<file path="src/rtl/gl_pkg.sv">
// ============================================================================
// Module      : gl_pkg
// Description : Shared framebuffer geometry, pixel-word layout and colour types.
// Revision    : 1.0 - initial release
// ============================================================================
`default_nettype none

package gl_pkg;

    localparam int H_RES_DEF  = 640;
    localparam int V_RES_DEF  = 480;
    localparam int ADDR_W_DEF = 19;

    localparam int Y_MSB = 88;
    localparam int Y_LSB = 80;
    localparam int X_MSB = 73;
    localparam int X_LSB = 64;
    localparam int R_MSB = 55;
    localparam int R_LSB = 50;
    localparam int G_MSB = 47;
    localparam int G_LSB = 42;
    localparam int B_MSB = 39;
    localparam int B_LSB = 34;

    localparam int Y_W = Y_MSB - Y_LSB + 1;
    localparam int X_W = X_MSB - X_LSB + 1;
    localparam int C_W = R_MSB - R_LSB + 1;

    typedef struct packed {
        logic [C_W-1:0] r;
        logic [C_W-1:0] g;
        logic [C_W-1:0] b;
    } rgb666_t;

    // Field order mirrors the bit positions above, pads included.
    typedef struct packed {
        logic [95:Y_MSB+1]      pad_hi;
        logic [Y_W-1:0]         y;
        logic [Y_LSB-1:X_MSB+1] pad_yx;
        logic [X_W-1:0]         x;
        logic [X_LSB-1:R_MSB+1] pad_xr;
        logic [C_W-1:0]         r;
        logic [R_LSB-1:G_MSB+1] pad_rg;
        logic [C_W-1:0]         g;
        logic [G_LSB-1:B_MSB+1] pad_gb;
        logic [C_W-1:0]         b;
        logic [B_LSB-1:0]       pad_lo;
    } pix_word_t;

endpackage

`default_nettype wire

</file>
<file path="src/rtl/gl_fb_addr_gen.sv">
// ============================================================================
// Module      : gl_fb_addr_gen
// Description : Combinational linear framebuffer address y*H_RES + x.
// Revision    : 1.0 - initial release
// ============================================================================
`default_nettype none

module gl_fb_addr_gen
    import gl_pkg::*;
#(
    parameter int H_RES  = H_RES_DEF,
    parameter int ADDR_W = ADDR_W_DEF
) (
    input  logic [Y_W-1:0]    i_y,
    input  logic [X_W-1:0]    i_x,
    output logic [ADDR_W-1:0] o_addr
);

    generate
        if (H_RES == 640) begin : g_h640
            // 640 = 512 + 128, so no multiplier is needed.
            assign o_addr = (ADDR_W'(i_y) << 9) + (ADDR_W'(i_y) << 7) + ADDR_W'(i_x);
        end else begin : g_generic
            assign o_addr = ADDR_W'(i_y) * ADDR_W'(H_RES) + ADDR_W'(i_x);
        end
    endgenerate

endmodule

`default_nettype wire

</file>
<file path="src/rtl/gl_pixel_writer.sv">
// ============================================================================
// Module      : gl_pixel_writer
// Description : Pops packed pixel words from the raster FIFO and writes them to
//               a linear framebuffer; also runs full-screen clears.
//               Optional bounds check: define GL_PIXEL_BOUNDS_CHECK_EN.
// Revision    : 1.0 - initial release
// ============================================================================
`default_nettype none

module gl_pixel_writer
    import gl_pkg::*;
#(
    parameter int H_RES  = H_RES_DEF,
    parameter int V_RES  = V_RES_DEF,
    parameter int ADDR_W = ADDR_W_DEF
) (
    input  logic              clk,
    input  logic              rst_n,
    input  logic              empty,
    input  logic [95:0]       rd_data,
    output logic              rd_en,
    output logic [ADDR_W-1:0] mem_addr,
    output logic [17:0]       mem_wdata,
    output logic              mem_we,
    input  logic              mem_ready,
    input  logic              clear_req,
    input  logic [17:0]       clear_color,
    output logic              clear_busy,
    output logic              clear_done,
    output logic [31:0]       pixel_count,
    output logic [15:0]       drop_count
);

    localparam logic [1:0] S_IDLE  = 2'd0;
    localparam logic [1:0] S_FETCH = 2'd1;
    localparam logic [1:0] S_WRITE = 2'd2;
    localparam logic [1:0] S_CLEAR = 2'd3;

    localparam logic [ADDR_W-1:0] c_LAST_ADDR = ADDR_W'(H_RES * V_RES - 1);

    logic [1:0]        r_state;
    logic [1:0]        w_next;
    logic [ADDR_W-1:0] r_addr;
    rgb666_t           r_wdata;
    logic [31:0]       r_pixel_count;

    pix_word_t         w_word;
    logic [ADDR_W-1:0] w_pix_addr;
    logic              w_last;
    logic              w_drop;
    logic              w_unused;

    assign w_word   = rd_data;
    assign w_last   = (r_addr == c_LAST_ADDR);
    assign w_unused = ^{w_word.pad_hi, w_word.pad_yx, w_word.pad_xr,
                        w_word.pad_rg, w_word.pad_gb, w_word.pad_lo};

    gl_fb_addr_gen #(
        .H_RES  (H_RES),
        .ADDR_W (ADDR_W)
    ) u_addr_gen (
        .i_y    (w_word.y),
        .i_x    (w_word.x),
        .o_addr (w_pix_addr)
    );

`ifdef GL_PIXEL_BOUNDS_CHECK_EN
    logic [15:0] r_drop_count;

    assign w_drop = (32'(w_word.x) >= H_RES) || (32'(w_word.y) >= V_RES);

    always_ff @(posedge clk or negedge rst_n) begin
        if (!rst_n) begin
            r_drop_count <= '0;
        end else if ((r_state == S_FETCH) && w_drop && (r_drop_count != 16'hFFFF)) begin
            r_drop_count <= r_drop_count + 16'd1;
        end
    end

    assign drop_count = r_drop_count;
`else
    assign w_drop     = 1'b0;
    assign drop_count = '0;
`endif

    always_ff @(posedge clk or negedge rst_n) begin
        if (!rst_n) begin
            r_state <= S_IDLE;
        end else begin
            r_state <= w_next;
        end
    end

    always_comb begin
        w_next = r_state;
        case (r_state)
            S_IDLE: begin
                if (clear_req) begin
                    w_next = S_CLEAR;
                end else if (!empty) begin
                    w_next = S_FETCH;
                end
            end
            S_FETCH: begin
                // A dropped pixel re-enters through IDLE so a pending clear is seen.
                w_next = w_drop ? S_IDLE : S_WRITE;
            end
            S_WRITE: begin
                if (mem_ready) begin
                    w_next = (!empty && !clear_req) ? S_FETCH : S_IDLE;
                end
            end
            S_CLEAR: begin
                if (mem_ready && w_last) begin
                    w_next = S_IDLE;
                end
            end
            default: w_next = S_IDLE;
        endcase
    end

    always_comb begin
        rd_en      = 1'b0;
        mem_we     = 1'b0;
        clear_busy = 1'b0;
        clear_done = 1'b0;
        case (r_state)
            S_IDLE:  rd_en = rst_n && !clear_req && !empty;
            S_FETCH: ;
            S_WRITE: begin
                mem_we = 1'b1;
                rd_en  = mem_ready && !empty && !clear_req;
            end
            S_CLEAR: begin
                mem_we     = 1'b1;
                clear_busy = 1'b1;
                clear_done = mem_ready && w_last;
            end
            default: ;
        endcase
    end

    always_ff @(posedge clk or negedge rst_n) begin
        if (!rst_n) begin
            r_addr        <= '0;
            r_wdata       <= '0;
            r_pixel_count <= '0;
        end else begin
            case (r_state)
                S_IDLE: begin
                    if (clear_req) begin
                        r_addr  <= '0;
                        r_wdata <= clear_color;
                    end
                end
                S_FETCH: begin
                    if (!w_drop) begin
                        r_addr  <= w_pix_addr;
                        r_wdata <= {w_word.r, w_word.g, w_word.b};
                    end
                end
                S_WRITE: begin
                    if (mem_ready) begin
                        r_pixel_count <= r_pixel_count + 32'd1;
                    end
                end
                S_CLEAR: begin
                    if (mem_ready && !w_last) begin
                        r_addr <= r_addr + ADDR_W'(1);
                    end
                end
                default: ;
            endcase
        end
    end

    assign mem_addr    = r_addr;
    assign mem_wdata   = r_wdata;
    assign pixel_count = r_pixel_count;

endmodule

`default_nettype wire

</file>
<file path="config.mk">
export PLATFORM = ihp-sg13g2
export DESIGN_NAME = gl_pixel_writer
export DESIGN_NICKNAME = d
export VERILOG_FILES = /design/src/rtl/gl_pkg.sv /design/src/rtl/gl_fb_addr_gen.sv /design/src/rtl/gl_pixel_writer.sv
export SDC_FILE = /design/constraint.sdc
export NUM_CORES = 1
export LEC_CHECK = 0
export ABC_AREA = 1
export BUFFER_PORTS_ARGS = -buffer_cell sg13g2_buf_4
export CAP_MARGIN = 15
export CORE_MARGIN = 18
export CORE_UTILIZATION = 35
export DETAILED_ROUTE_END_ITERATION = 7
export GPL_TIMING_DRIVEN = 0
export PLACE_DENSITY = 0.7
export SETUP_SLACK_MARGIN = 0.15
export SYNTH_ARGS = -nofsm -noshare
export SYNTH_HDL_FRONTEND = slang
export SYNTH_SLANG_ARGS = --single-unit
</file>
<file path="constraint.sdc">
create_clock -name clk -period 2.7 [get_ports clk]
set_input_delay 0.135 -clock clk [delete_from_list [all_inputs] [get_ports clk]]
set_output_delay 0.135 -clock clk [all_outputs]
set_load 0.02 [all_outputs]
</file>
Word-level counts from Yosys, hierarchy flattened
Cells that the tools add are included.

cells by class
  bitwise gates (word level) = 0
  shift-type cells = 0
  muxes and demuxes = 15
  div/mod/pow operators = 0
  $lt $le $gt $ge = 0
  $add $sub $neg = 4
  eq/ne operators = 9
  multiply operators = 0
  reduce and logical (&&, ||, !) cells = 18

operators with widths
  operator               count
  $pmux 19 s3            1
  $mux 19                2
  $pmux 18 s2            1
  $add 32x1->32 const B  1
  $add 18x16->19         1
  $add 19x1->19 const B  1
  $add 19x10->19         1
  $eq 19x19->1 const B   1
  $mux 18                1
  $mux 2                 4
  $ne 2x2->1 const B     4
  $pmux 2 s4             1
  $logic_and 1x1->1      7
  $reduce_and 3->1       2
  $eq 2x2->1 const B     2
  $mux 1                 4
  $reduce_and 2->1       2
  $logic_not 1->1        3
  $ne 3x3->1 const B     1
  $reduce_bool 3->1      1
  $eq 2x1->1 const B     1
  $logic_not 2->1        1
  $pmux 1 s2             1
  $reduce_bool 2->1      1
  $reduce_or 2->1        1

word-level totals
  output and inout bits = 89
  word-level logic and storage cells = 52
  memory bits (read-only) = 0
  memory bits (writable) = 0
  input port bits = 119
  memories kept = 0
  register bits after elaboration = 71
  latch bits = 0

Longest topological paths before layout
Gate-level depths: netlist of the first run.

  depth after elaboration = 5
  depth in mapped cells = 17
  mapped depth without buffers = 17

Hierarchy
A second synthesis of the first run with hierarchy kept.

unflattened totals
  cells, all modules = 532
  area total of the unflattened synthesis = 7562.1 um^2

by module, submodules not included
  module           area an instance (um^2)  cells an instance  sequential area each (um^2)  times used
  gl_pixel_writer  6551.5                   422                3478.2                       1
  gl_fb_addr_gen   1010.6                   110                0.0                          1

Least setup slack after synthesis of the first run
No wires, ideal clock.

  kind = register to register
  start = register r_state[1]
  end = register r_pixel_count[25] (netlist: pixel_count[25])
  period minus slack after synthesis = 1.918 ns
  setup slack = 0.782 ns
  stages on the path, launching flop included = 16
  data arrival time = 1.792 ns
  buffers on the path = 1
  required time = 2.574 ns
  setup time = 0.126 ns
  cell sequence = dfrbpq_1 buf_8 inv_4 nor3_2 nand2_2 nor3_2 nand2_1 nor2b_1 nand2_2 nor3_2 nand2_1 nor2b_1 nand2_2 nor3_2 nand3_1 xnor2_1

between the ends
  word-level cells in the longest chain between the ends = 2

RTL lines
  item                               line                    RTL
  start: declaration                 gl_pixel_writer.sv:41   logic [1:0] r_state;
  start signal: assignment           gl_pixel_writer.sv:90   r_state <= w_next;
  $eq 2x2->1                         gl_pixel_writer.sv:149  case (r_state)
  $reduce_and 2->1 (no source line)  -
  end signal: assignment             gl_pixel_writer.sv:164  r_pixel_count <= r_pixel_count + 32'd1;
  end: declaration                   gl_pixel_writer.sv:45   logic [31:0] r_pixel_count;

Every way passes these cells.
A chain may end at the register's enable or synchronous reset.

Worst setup path after layout of the first run
  start = register r_addr[0] (netlist: mem_addr[0])
  end = register r_addr[5] (netlist: mem_addr[5])

between the ends
  word-level cells in the longest chain between the ends = 5
  elaborated cells on any way between the ends = 8
  classes of those cells = add/sub (1); eq/ne (2); mux (2); reduce/logical (3)

RTL lines
  item                                                   line                    RTL
  start: declaration                                     gl_pixel_writer.sv:43   logic [ADDR_W-1:0] r_addr;
  start signal: assignment                               gl_pixel_writer.sv:158  r_addr <= w_pix_addr;
  start signal: assignment                               gl_pixel_writer.sv:169  r_addr <= r_addr + ADDR_W'(1);
  branches (longest 5 deep; another with $add 19x1->19)  -

Parallel ways; which one is timed is not known. The select of a mux whose other input is x is not followed.

==> results of run 1 <==
state kept, by name, indices dropped and copies added, names as in the netlist:
register and flops:
r_state 2, pixel_count 32, mem_wdata 18, mem_addr 19
cell families after synthesis:
logic type,share of synthesized area
other,0.000973
and+or+nand+nor,0.239
buffers and inverters,0.0810
xor gates and xnor gates,0.0740
DFF,0.467
AOI/OAI and AO/OA,0.139
path summary, 6_finish.rpt:
| kind | startpoint | slack [ps] | cells after the start | endpoint |
|---|---|---|---|---|
| max reg2reg | mem_addr[0]$_DFFE_PN0P_ | 290 | 15 | mem_addr[5]$_DFFE_PN0P_ |
| min | rd_data[70] | 70 | 3 | mem_addr[6]$_DFFE_PN0P_ |
| max | mem_addr[0]$_DFFE_PN0P_ | 290 | 15 | mem_addr[5]$_DFFE_PN0P_ |
| min in group asynchronous | rst_n | 370 | 3 | r_state[1]$_DFFE_PN0P_ |
| min reg2reg | pixel_count[31]$_DFFE_PN0P_ | 280 | 1 | pixel_count[31]$_DFFE_PN0P_ |
| max in group asynchronous | rst_n | 1950 | 4 | mem_addr[1]$_DFFE_PN0P_ |
layer usage:
layer,up-vias,share of wire,track usage
Metal1,2113,-,-
Metal4,0,0.019,0.000545
Metal3,73,0.47,0.125
Metal2,1736,0.51,0.179
Metal5,-,0,0
per-stage QoR:
stage | hold WS (ps) | instances | total power [mW]
floorplan | 232 | 526 | 2.77
global placement | 276 | 658 | 3.39
detailed placement | 280 | 685 | 3.49
CTS | 58.1 | 711 | 4.79
global route | 61.9 | 718 | 4.99
finish | 71.0 | 718 | 4.76
layout make-up:
| class | count | area (um2) | share of cell area |
|---|---|---|---|
| plain buffers | 32 | 287 | 0.0272 |
| clock buffers | 17 | 749 | 0.0712 |
| clock inverters | 9 | 49.0 | 0.00465 |
| inverters | 57 | 318 | 0.0302 |
| multi-input cells | 350 | 3370 | 0.320 |
| flip-flops and latches | 71 | 3480 | 0.330 |
| tie cells | 16 | 116 | 0.0110 |
| repair buffers | 166 | 2160 | 0.206 |
power breakdown:
part / switching [mW] / internal, mW
Clock: 0.384 / 0.895
Combinational: 0.809 / 0.669
Sequential: 0.161 / 1.84
Total: 1.35 / 3.40
Yosys cell counts (6+ instances only):
master / n / area, um2
sg13g2_nor2b_1: 11 / 99.8
sg13g2_nand2b_1: 9 / 81.6
sg13g2_a21o_1: 20 / 254
sg13g2_buf_1: 27 / 196
sg13g2_a21oi_1: 53 / 481
sg13g2_nor3_2: 7 / 114
sg13g2_nand4_1: 7 / 76.2
sg13g2_nor3_1: 7 / 63.5
sg13g2_and3_1: 6 / 76.2
sg13g2_nor2_1: 19 / 138
sg13g2_nand2_1: 103 / 748
sg13g2_inv_1: 55 / 299
sg13g2_dfrbpq_1: 71 / 3480
sg13g2_o21ai_1: 22 / 200
sg13g2_nand3_1: 28 / 254
sg13g2_xor2_1: 17 / 247
sg13g2_xnor2_1: 21 / 305
timing repair:
action / 4_1_cts / 5_1_grt
hold endpoints to repair: 0 / 0
setup buffers: 0 / 7
setup endpoints to repair: 0 / 13
resized for setup: 0 / 1
worst register-to-register path, stage delays in order, from the launching register on:
cell	delay, ps
sg13g2_dfrbpq_1	240
sg13g2_nand3_1	200
sg13g2_nor3_2	190
sg13g2_nand4_1	140
sg13g2_buf_2	120
sg13g2_nor3_2	140
sg13g2_nand2_2	110
sg13g2_nor2_1	110
sg13g2_nand3_1	160
sg13g2_nand3_1	70
sg13g2_nand2_1	90
sg13g2_inv_2	60
sg13g2_buf_1	200
sg13g2_buf_4	160
sg13g2_buf_1	190
sg13g2_a21oi_1	120
==> results summary, run 1 <==
The worst setup path is of the register to register kind. The top-level port count came out at between 200 and 250. The synthesis warning total came out at 1. The total routing usage reported by global routing came out at 0.0747. The clock passes through at most 2 buffers. Across the run, the number of max-cap violations was 0. The clock-pin slew on the worst setup and hold paths is roughly 30 ps. The number of antenna violations at the first check in global routing is 0.

For this run, the register share of the synthesized area comes to 0.467. The die covers around 0.033 mm2. The H-tree depth came out at 4. The actual slew at the worst max-slew pin came out at 248 ps. The number of hold-slack violations in the final timing report came out at 0. The fraction of final layout cells sized beyond drive strength 1 came out at 0.234. STA classifies the critical path endpoint as a register.

The worst-case IR drop observed on VDD is 5.61 mV. The top cell types in the final layout, fill and taps aside, are sg13g2_buf_4, sg13g2_nand2_1, sg13g2_dfrbpq_1. The setup slack at placement is 214 ps. The post-synthesis register bit count came out at 71. Dividing the detail-routed via count by the number of cells gives around 5.5.

The delay of the slowest cell on the worst path came out at 240 ps. Averaged over all synthesized cells, the footprint is about 15 um2. The post-route clock skew came out at between 2 and 2.5 ps. The final layout net count came out at 830. The average wire per cell in the routed design is 25.5 um. The cell area after layout is 0.0105 mm2. The clock network latency to the later pin of the worst-skew pair came out at between 200 and 300 ps. The die boundary height is about 180 um. The buffer and inverter count on the worst path is 5. After detailed routing, the Metal3 layer carries roughly 8500 um of wire.

The peak fanout along the critical path came out at 8. The most used flip-flop cell after synthesis is sg13g2_dfrbpq_1. The slowest stage of the critical path belongs to the cell sg13g2_dfrbpq_1. The final-report setup violation count came out at 0. The number of clock buffers inserted by TritonCTS is 17. The total via count in the routed design came out at between 3,000 and 4,000.

The number of design rule violations left after detail routing is 0. The count of standard-cell rows is 38. In this run the tool buffered the top-level ports with between 100 and 150 buffer cells.

Grouping stages by cell kind, the critical path spends the most delay in simple AND/OR/NAND/NOR gates. The required arrival time at the worst endpoint is between 2000 and 3000 ps. The die width came out at 182 um. The wire length on Metal4 is between 300 and 400 um. The final weighted congestion in routability-driven placement is around 0.6. The largest net degree at the start of global routing is 17.

The post-layout utilization of the core came out at 0.504. The total power density per cell area is around 450 mW/mm2. The number of global-route vias before repair came out at around 4,200. For this block, wires on Metal2 add up to roughly 9400 um.

TritonCTS built the clock tree. The core outline area came out at around 0.021 mm2. The placed instances occupy a cell area of between 0.009 and 0.01 mm2. The timing-limited maximum frequency is approximately 420 MHz.

The final period utilization is 0.891. The final reports fail on max-fanout violations. The post-synthesis instance total came out at between 500 and 600. The final-report max-slew violation count came to 0.

The estimated wirelength of the detail-placed design came out at between 10,000 and 15,000 um. The critical path launch point type is a register. The number of clock sinks came out at approximately 70. The cell that appears most often on the critical path is sg13g2_nand3_1. Setup repair after global routing left no endpoint under its margin. Once routing completed, OpenROAD measured the worst setup slack at just under 300 ps. The first-pass iteration count of the detailed router is 4.

The max-fanout violation count came out at 1. The total wire length is 18,300 um. The synthesized netlist occupies a cell area of 0.00746 mm2.

The tap cell count is 0. The hold-fix buffer count after cts came out at 0. The total overflow left after global routing is 0. The worst max-slew margin expressed relative to the limit came out at 0.901. The number of design-rule violations left by the first detailed-router iteration is about 120. Traced cell by cell, the critical path runs through nand3_1 > nor3_2 > nand4_1 > buf_2 > nor3_2 > nand2_2 > nor2_1 > nand3_1 > nand3_1 > nand2_1 > inv_2 > buf_1 > buf_4 > buf_1 > a21oi_1.

The shortest period the worst path allows is about 2400 ps. The area growth from synthesis to final layout is 41.3%. The detail route stage leaves a number of antenna-violating nets equal to 0. The number of inserted diodes came out at 0. The starting utilization of the core area is 0.357. The library cell used as clock root buffer is sg13g2_buf_8. Leaving out fill and tap cells, the most frequent cell in the layout is sg13g2_buf_4.

The endpoint arrival time on the critical path is 2570 ps. The run finished, with violations left. The count of distinct cell types in the synthesized netlist came out at 28. The layout has ~1,200 filler cells. The first-pass GRT wire length came out at approximately 28,000 um. After routing, the total negative slack on setup checks comes to 0 ps. In this run the worst hold path is classified as primary input to register.

The cell leakage power came out at ~720 nW.
(Power assumes the default switching activity.)
==> run 2: changes to the inputs <==
--- a/config.mk
+++ b/config.mk
@@ -12,8 +12,9 @@
 export CORE_UTILIZATION = 35
 export DETAILED_ROUTE_END_ITERATION = 7
 export GPL_TIMING_DRIVEN = 0
-export PLACE_DENSITY = 0.7
+export PLACE_DENSITY = 0.69
 export SETUP_SLACK_MARGIN = 0.15
 export SYNTH_ARGS = -nofsm -noshare
 export SYNTH_HDL_FRONTEND = slang
+export SYNTH_HIERARCHICAL = 1
 export SYNTH_SLANG_ARGS = --single-unit
==> run 2 against run 1 <==
Effect of this change:
- the run still ends with max-fanout violations unresolved
- first-iteration DRC count up 37%
- utilization down 0.26 points
- worst hold slack better by 23 ps
- critical endpoint is now pixel_count[24]$_DFFE_PN0P_
==> results summary, run 2 <==
The final critical-path setup slack came out at roughly 390 ps. After layout, the minimum clock period comes to between 2000 and 2500 ps. The total power is ~5 mW. The final weighted congestion in routability-driven placement is ~0.54. The routed layout has around 4,000 vias. Clock-pin slew was measured on the worst setup and hold paths at about 30 ps. Timing analysis after detailed placement gives a worst setup slack of 141 ps.

The fraction of final layout cells sized beyond drive strength 1 is 0.219. In this run the deepest clock path goes through 2 buffers. The number of antenna diodes in the final layout is 0. The tap cell count is 0. The total routing usage reported by global routing came out at 0.0741. The first TritonRoute pass finished after 6 iterations.

TritonCTS built the clock tree. The worst max-slew margin expressed relative to the limit is 0.888. The endpoint arrival time on the critical path is 2470 ps. Of the total synthesized cell area, the portion taken by AND, OR, NAND and NOR gates is 0.260.

The sequential element share of the synthesized area came out at 0.460. The critical path class is register to register. The max-fanout violation count is 1.

The proportion of synthesized area in mux cells came out at 0. The clock network latency to the later pin of the worst-skew pair came out at a little under 300 ps. The number of design-rule violations left by the first detailed-router iteration is 167. The combinational family with the most area after synthesis is simple AND/OR/NAND/NOR gates. The number of antenna-violating nets in the routed design came out at 0. The synthesized netlist occupies a cell area of 0.00756 mm2.

The count of buffers added on input and output ports is ~130. In this run, synthesis produced a sequential element count of 71. The number of global-route vias before repair is ~4,200. The path class of the tightest hold or removal check is primary input to register. The final-report max-slew violation count is 0.

The post-synthesis instance total came out at between 500 and 600. The cell leakage power came out at 729 nW. The number of clock sinks is 71.

Clock tree synthesis selected as its root buffer the cell sg13g2_buf_8. The layout filler cell count is 1,234. The final-report setup violation count came out at 0. The die is about 180 um wide. The checks that failed: max-fanout violations. The timing-limited maximum frequency came out at between 400 and 500 MHz. The commonest cells after synthesis are sg13g2_nand2_1, sg13g2_dfrbpq_1, sg13g2_inv_1. The number of clock buffers inserted by TritonCTS came out at 17. The global route total overflow came out at 0. Summed over all instances, the cell type with the most area after synthesis is sg13g2_dfrbpq_1. The peak fanout along the critical path came out at 8. In this run the mean area of a mapped cell was 14.2 um2.

STA classifies the critical path startpoint as a register. STA classifies the critical path endpoint as a register. For flop-to-flop paths, the worst setup slack is between 300 and 400 ps. The post-detailed-placement cell area is 0.00968 mm2. The count of distinct cell types in the synthesized netlist came out at 26.

The post-route clock skew came out at about 5.2 ps. The cell area after layout is between 0.01 and 0.015 mm2. Compared with the post-synthesis result, the final layout area differs by 39.4%.

Ranked by total cell area, the synthesized netlist is headed by sg13g2_dfrbpq_1, sg13g2_nand2_1, sg13g2_a21oi_1. The required arrival time at the worst endpoint came out at about 2900 ps. In the layout the commonest cells are sg13g2_buf_4, sg13g2_nand2_1, sg13g2_dfrbpq_1. The post-route setup TNS came out at 0 ps.

The share of synthesized area in the top cell type comes to 0.460. The post-layout utilization of the core came out at 0.501. The top-level port count is around 210.

The number of antenna violations at the first check in global routing came out at 0. The number of design rule violations left after detail routing is 0. The count of standard-cell rows is 38. The largest net degree at the start of global routing is 17. The XOR/XNOR share of the synthesized area is 0.0749. Dividing the final minimum period by the clock period gives 0.855. The die covers 0.0335 mm2. The complex-gate fraction of the synthesized area came out at 0.130.

Setup repair after global routing left no endpoint under its margin. The run finished, with violations left. The main flop type after synthesis is sg13g2_dfrbpq_1. The H-tree depth came out at 4.

Wires add up to 18,600 um. The final layout net count came out at roughly 840. Detailed placement ended at an HPWL of 15,500 um.

The die boundary height came out at 183 um. The starting utilization of the core area is 0.360. The count of max-cap constraint violations is 0. Dividing the detail-routed via count by the number of cells gives around 5.5. After detailed routing, the average wire length per cell comes to 25.4 um. The cell with the most instances after synthesis is sg13g2_nand2_1. Leaving out fill and tap cells, the most frequent cell in the layout is sg13g2_buf_4. The number of flip-flops in the largest register came out at 32. The synthesis warning total is 4. IR analysis of the VDD net gives a maximum drop of roughly 11 mV.

The first-pass GRT wire length came out at ~28,000 um. The core outline area came out at between 0.02 and 0.025 mm2. For the pin with the worst max-slew slack, the measured transition is ~280 ps.

Power spread over the standard cell area amounts to ~470 mW/mm2. The number of hold-slack violations in the final timing report came out at 0.
run 2: worst max-delay path: stages, from the launching register on:
cell and delay (ps):
sg13g2_dfrbpq_1 280, sg13g2_inv_4 60, sg13g2_nor3_2 150, sg13g2_nand3_1 250, sg13g2_nor3_2 240, sg13g2_nand4_1 300, sg13g2_nor3_2 230, sg13g2_nand2_1 120
sg13g2_nor3_1 250, sg13g2_nand3_1 180, sg13g2_xnor2_1 120
run 2: per-stage QoR:
stage | hold WS, ps | cells
floorplan | 232 | 547
global placement | 283 | 672
detailed placement | 288 | 699
CTS | 85.3 | 726
global route | 87.9 | 732
finish | 94.4 | 732
run 2: where the power goes:
group          total, mW  switching (mW)  internal [mW]
clock network       1.27           0.371          0.895
registers           2.06           0.181           1.87
logic               1.59           0.898          0.689
run 2: worst paths after layout:
path                                                to  depth (start not counted)                         from
hold / removal                 mem_addr[0]$_DFFE_PN0P_                          3                  rd_data[64]
setup / recovery           pixel_count[24]$_DFFE_PN0P_                         10       r_state[1]$_DFFE_PN0P_
hold reg to reg            pixel_count[17]$_DFFE_PN0P_                          1  pixel_count[17]$_DFFE_PN0P_
max in group asynchronous   pixel_count[3]$_DFFE_PN0P_                          6                        rst_n
min in group asynchronous    mem_wdata[14]$_DFFE_PN0P_                          2                        rst_n
setup reg to reg           pixel_count[24]$_DFFE_PN0P_                         10       r_state[1]$_DFFE_PN0P_
run 2: timing repair:
action / CTS / global route
pin swaps: 1 / 5
setup endpoints to repair: 3 / 16
gates resized for setup: 0 / 3
hold buffers: 0 / 0
setup buffers: 1 / 6
run 2: logic make-up after synthesis:
logic type             count (synthesis)
AND/OR/NAND/NOR                      232
AO/OA/AOI/OAI                         98
buffers and inverters                 91
flip-flops                            71
XOR/XNOR                              39
other                                  1
run 2: cell type report:
class,count,area (um2),share of cell area
plain buffers,35,254,0.0241
multi-input cells,369,3520,0.334
tie cells,16,116,0.0110
flip-flops and latches,71,3480,0.330
clock inverters,9,49.0,0.00465
clock buffers,17,749,0.0711
inverters,56,310,0.0294
repair buffers,159,2060,0.196
run 2: per-layer routing:
layer	vias up	routed length, um	track usage
Metal1	2161	-	-
Metal2	1796	10300	0.191
Metal3	62	8120	0.114
Metal4	0	234	0
Metal5	-	0	0
==> run 3: changes to the inputs <==
--- a/config.mk
+++ b/config.mk
@@ -6,13 +6,12 @@
 export NUM_CORES = 1
 export LEC_CHECK = 0
 export ABC_AREA = 1
-export BUFFER_PORTS_ARGS = -buffer_cell sg13g2_buf_4
 export CAP_MARGIN = 15
-export CORE_MARGIN = 18
 export CORE_UTILIZATION = 35
 export DETAILED_ROUTE_END_ITERATION = 7
+export DONT_BUFFER_PORTS = 1
 export GPL_TIMING_DRIVEN = 0
-export PLACE_DENSITY = 0.69
+export PLACE_DENSITY = 0.58
 export SETUP_SLACK_MARGIN = 0.15
 export SYNTH_ARGS = -nofsm -noshare
 export SYNTH_HDL_FRONTEND = slang
==> run 3 against run 2 <==
Effect of this change:
- the run still ends with max-fanout violations unresolved
- design area shrank 17%
- global-route usage shrank 0.051 points
- via count fell by 9.0%
- first-iteration DRC count rose by 47%
- sequential power rose by 11%
- register-to-register slack hardly changed
- critical path type unchanged
- combinational power decreased by 38%
- largest power group unchanged
- critical path depth rose by 1
- count of clock-buffer cells in the layout did not move
==> results summary, run 3 (synthesis results as in run 2) <==
The top-level port count came out at 208. The net count of the finished layout is 719. Setup violations remaining at the end of the flow were counted as 0. The critical path capture point type is a register.

The average wire per cell in the routed design is 30.0 um. The final reports fail on max-fanout violations. The tree is rooted in a sg13g2_buf_8. The count of max-cap constraint violations came out at 0. The leading cell type in the layout, fill and taps excluded is sg13g2_nand2_1. The endpoint arrival time on the critical path came out at 2500 ps.

The post-route setup TNS is 0 ps. The final-report max-slew violation count came to 0. The number of clock sinks came out at between 70 and 80. The estimated wirelength of the detail-placed design is approximately 14,000 um. The starting utilization of the core area is 0.360. The fraction of final layout cells sized beyond drive strength 1 came out at 0.0577. The congestion estimate from routability-driven global placement came to between 0.5 and 0.6.

The count of standard-cell rows came out at 38. TritonCTS built the clock tree. At the end of the flow the core is filled with cells to 0.418. The number of global-route vias before repair is approximately 3,700. The buffer depth of the longest clock path came out at 2.

Entering global routing, the biggest net connects 37 pins. The core outline area came out at between 0.02 and 0.025 mm2. The tightest hold path in the finished design has a slack of approximately 32 ps.

The die is approximately 180 um wide. The worst max-slew margin expressed relative to the limit is 0.864. The die boundary height came out at 182 um. The total wire length is ~18,000 um. The total routing usage reported by global routing came out at 0.0736. The shortest period the worst path allows is roughly 2300 ps. The tap cell count came out at 0. The number of antenna violations at the first check in global routing was 0.

The number of vias per cell after detailed routing came out at around 6.0. The peak supply drop is 4.43 mV. The max-fanout violation count is 1. The number of placed cells counting well taps is between 500 and 600. The number of inserted diodes came out at 0.

The total via count in the routed design came out at approximately 3,700. The area growth from synthesis to final layout is 16.2%. The worst hold path belongs to the class primary input to register. The final period utilization came out at 0.861.

At the later pin of the worst-skew pair, clock insertion delay measures about 290 ps. The actual slew at the worst max-slew pin is 342 ps. Across the routed clock network, the largest skew measured is 4.37 ps.

The peak fanout along the critical path came out at 8. The number of design-rule violations left by the first detailed-router iteration is around 250. Setup repair after global routing left no endpoint under its margin.

The timing-limited maximum frequency came out at roughly 430 MHz. The cell leakage power came out at approximately 810 nW. The critical path class is register to register.

The H-tree depth is 4. The clock-pin slew on the worst setup and hold paths came out at 30 ps. The run finished, with violations left. The number of design rule violations left after detail routing is 0.

The total power density per cell area came out at 516 mW/mm2. The first-pass GRT wire length came out at approximately 27,000 um. The number of antenna-violating nets in the routed design came out at 0. The number of hold-slack violations in the final timing report is 0. The number of clock buffers inserted by TritonCTS is 17. Excluding fillers, the count of instances in the completed layout stands at between 600 and 700. The floorplan step defined a die boundary enclosing around 0.033 mm2. The required arrival time at the worst endpoint came out at roughly 2900 ps. The number of input and output port buffers inserted came out at 0. The number of flip-flops in the largest register came out at 32.

In the layout the commonest cells are sg13g2_nand2_1, sg13g2_dfrbpq_1, sg13g2_inv_1. The worst setup path is launched from a register. The global route total overflow is 0. The first detailed-routing pass ran for 4 iterations.
## run 3: changes by cell type in the layout (fill, tap and decap cells not counted)
cell                  previous run  this run
sg13g2_buf_4                   125         0
sg13g2_buf_1                    67        61
sg13g2_dlygate4sd3_1             0         6
## run 3: worst max-delay path, stage by stage (launching register included)
cell and delay, ps:
sg13g2_dfrbpq_1 340, sg13g2_inv_4 70, sg13g2_nor3_2 180, sg13g2_nand3_1 200, sg13g2_nor3_2 210, sg13g2_nand4_1 250
sg13g2_nor3_2 250, sg13g2_nand4_1 270, sg13g2_nor3_2 210, sg13g2_nand3_1 130, sg13g2_nand2_1 50, sg13g2_nand2_1 40
## run 3: per-stage QoR
| step | area [um2] | power, mW | setup slack [ps] |
|---|---|---|---|
| 2_1_floorplan | 7670 | 2.87 | 723 |
| 5_1_grt | 8790 | 4.79 | 161 |
| 4_1_cts | 8670 | 4.57 | 173 |
| 3_3_place_gp | 7670 | 3.16 | 222 |
| 3_5_place_dp | 7780 | 3.26 | 80.4 |
| 6_report | 8790 | 4.54 | 376 |
## run 3: report_power, final
group          internal, mW  total, mW  switching, mW
Sequential             1.88       2.28          0.400
Clock                 0.895       1.27          0.374
Combinational         0.381      0.990          0.609
Total                  3.15       4.54           1.38
## run 3: final cells by class
cell class	count	area (um2)
clock inverters	9	49.0
plain buffers	35	254
fillers	1336	12200
inverters	56	310
flip-flops and latches	71	3480
repair buffers	34	305
clock buffers	17	749
tie cells	16	116
multi-input cells	369	3520
## run 3: worst paths after layout
| check | startpoint | endpoint | slack (ps) | depth (start not counted) |
|---|---|---|---|---|
| worst min-delay path | clear_color[7] | mem_wdata[7]$_DFFE_PN0P_ | 30 | 3 |
| worst max-delay path | r_state[1]$_DFFE_PN0P_ | pixel_count[31]$_DFFE_PN0P_ | 380 | 11 |
| max in group asynchronous | rst_n | pixel_count[22]$_DFFE_PN0P_ | 1480 | 5 |
| worst min register to register | pixel_count[12]$_DFFE_PN0P_ | pixel_count[12]$_DFFE_PN0P_ | 350 | 1 |
| min in group asynchronous | rst_n | mem_addr[9]$_DFFE_PN0P_ | 480 | 1 |
| worst max register to register | r_state[1]$_DFFE_PN0P_ | pixel_count[31]$_DFFE_PN0P_ | 380 | 11 |
## run 3: layer usage
layer	wire length (um)	up-vias	global-route usage	share of wire
Metal5	18	-	0	0.00099
Metal3	8530	65	0.122	0.47
Metal1	-	1911	-	-
Metal2	9310	1677	0.178	0.51
Metal4	344	4	0.000408	0.019
## run 3: what timing repair did
action / 4_1_cts / 5_1_grt
hold buffers: 5 / 1
setup buffers: 1 / 3
endpoints found under the hold margin: 36 / 1
setup endpoints to repair: 8 / 19
gates resized for setup: 0 / 3
pin swaps: 1 / 1
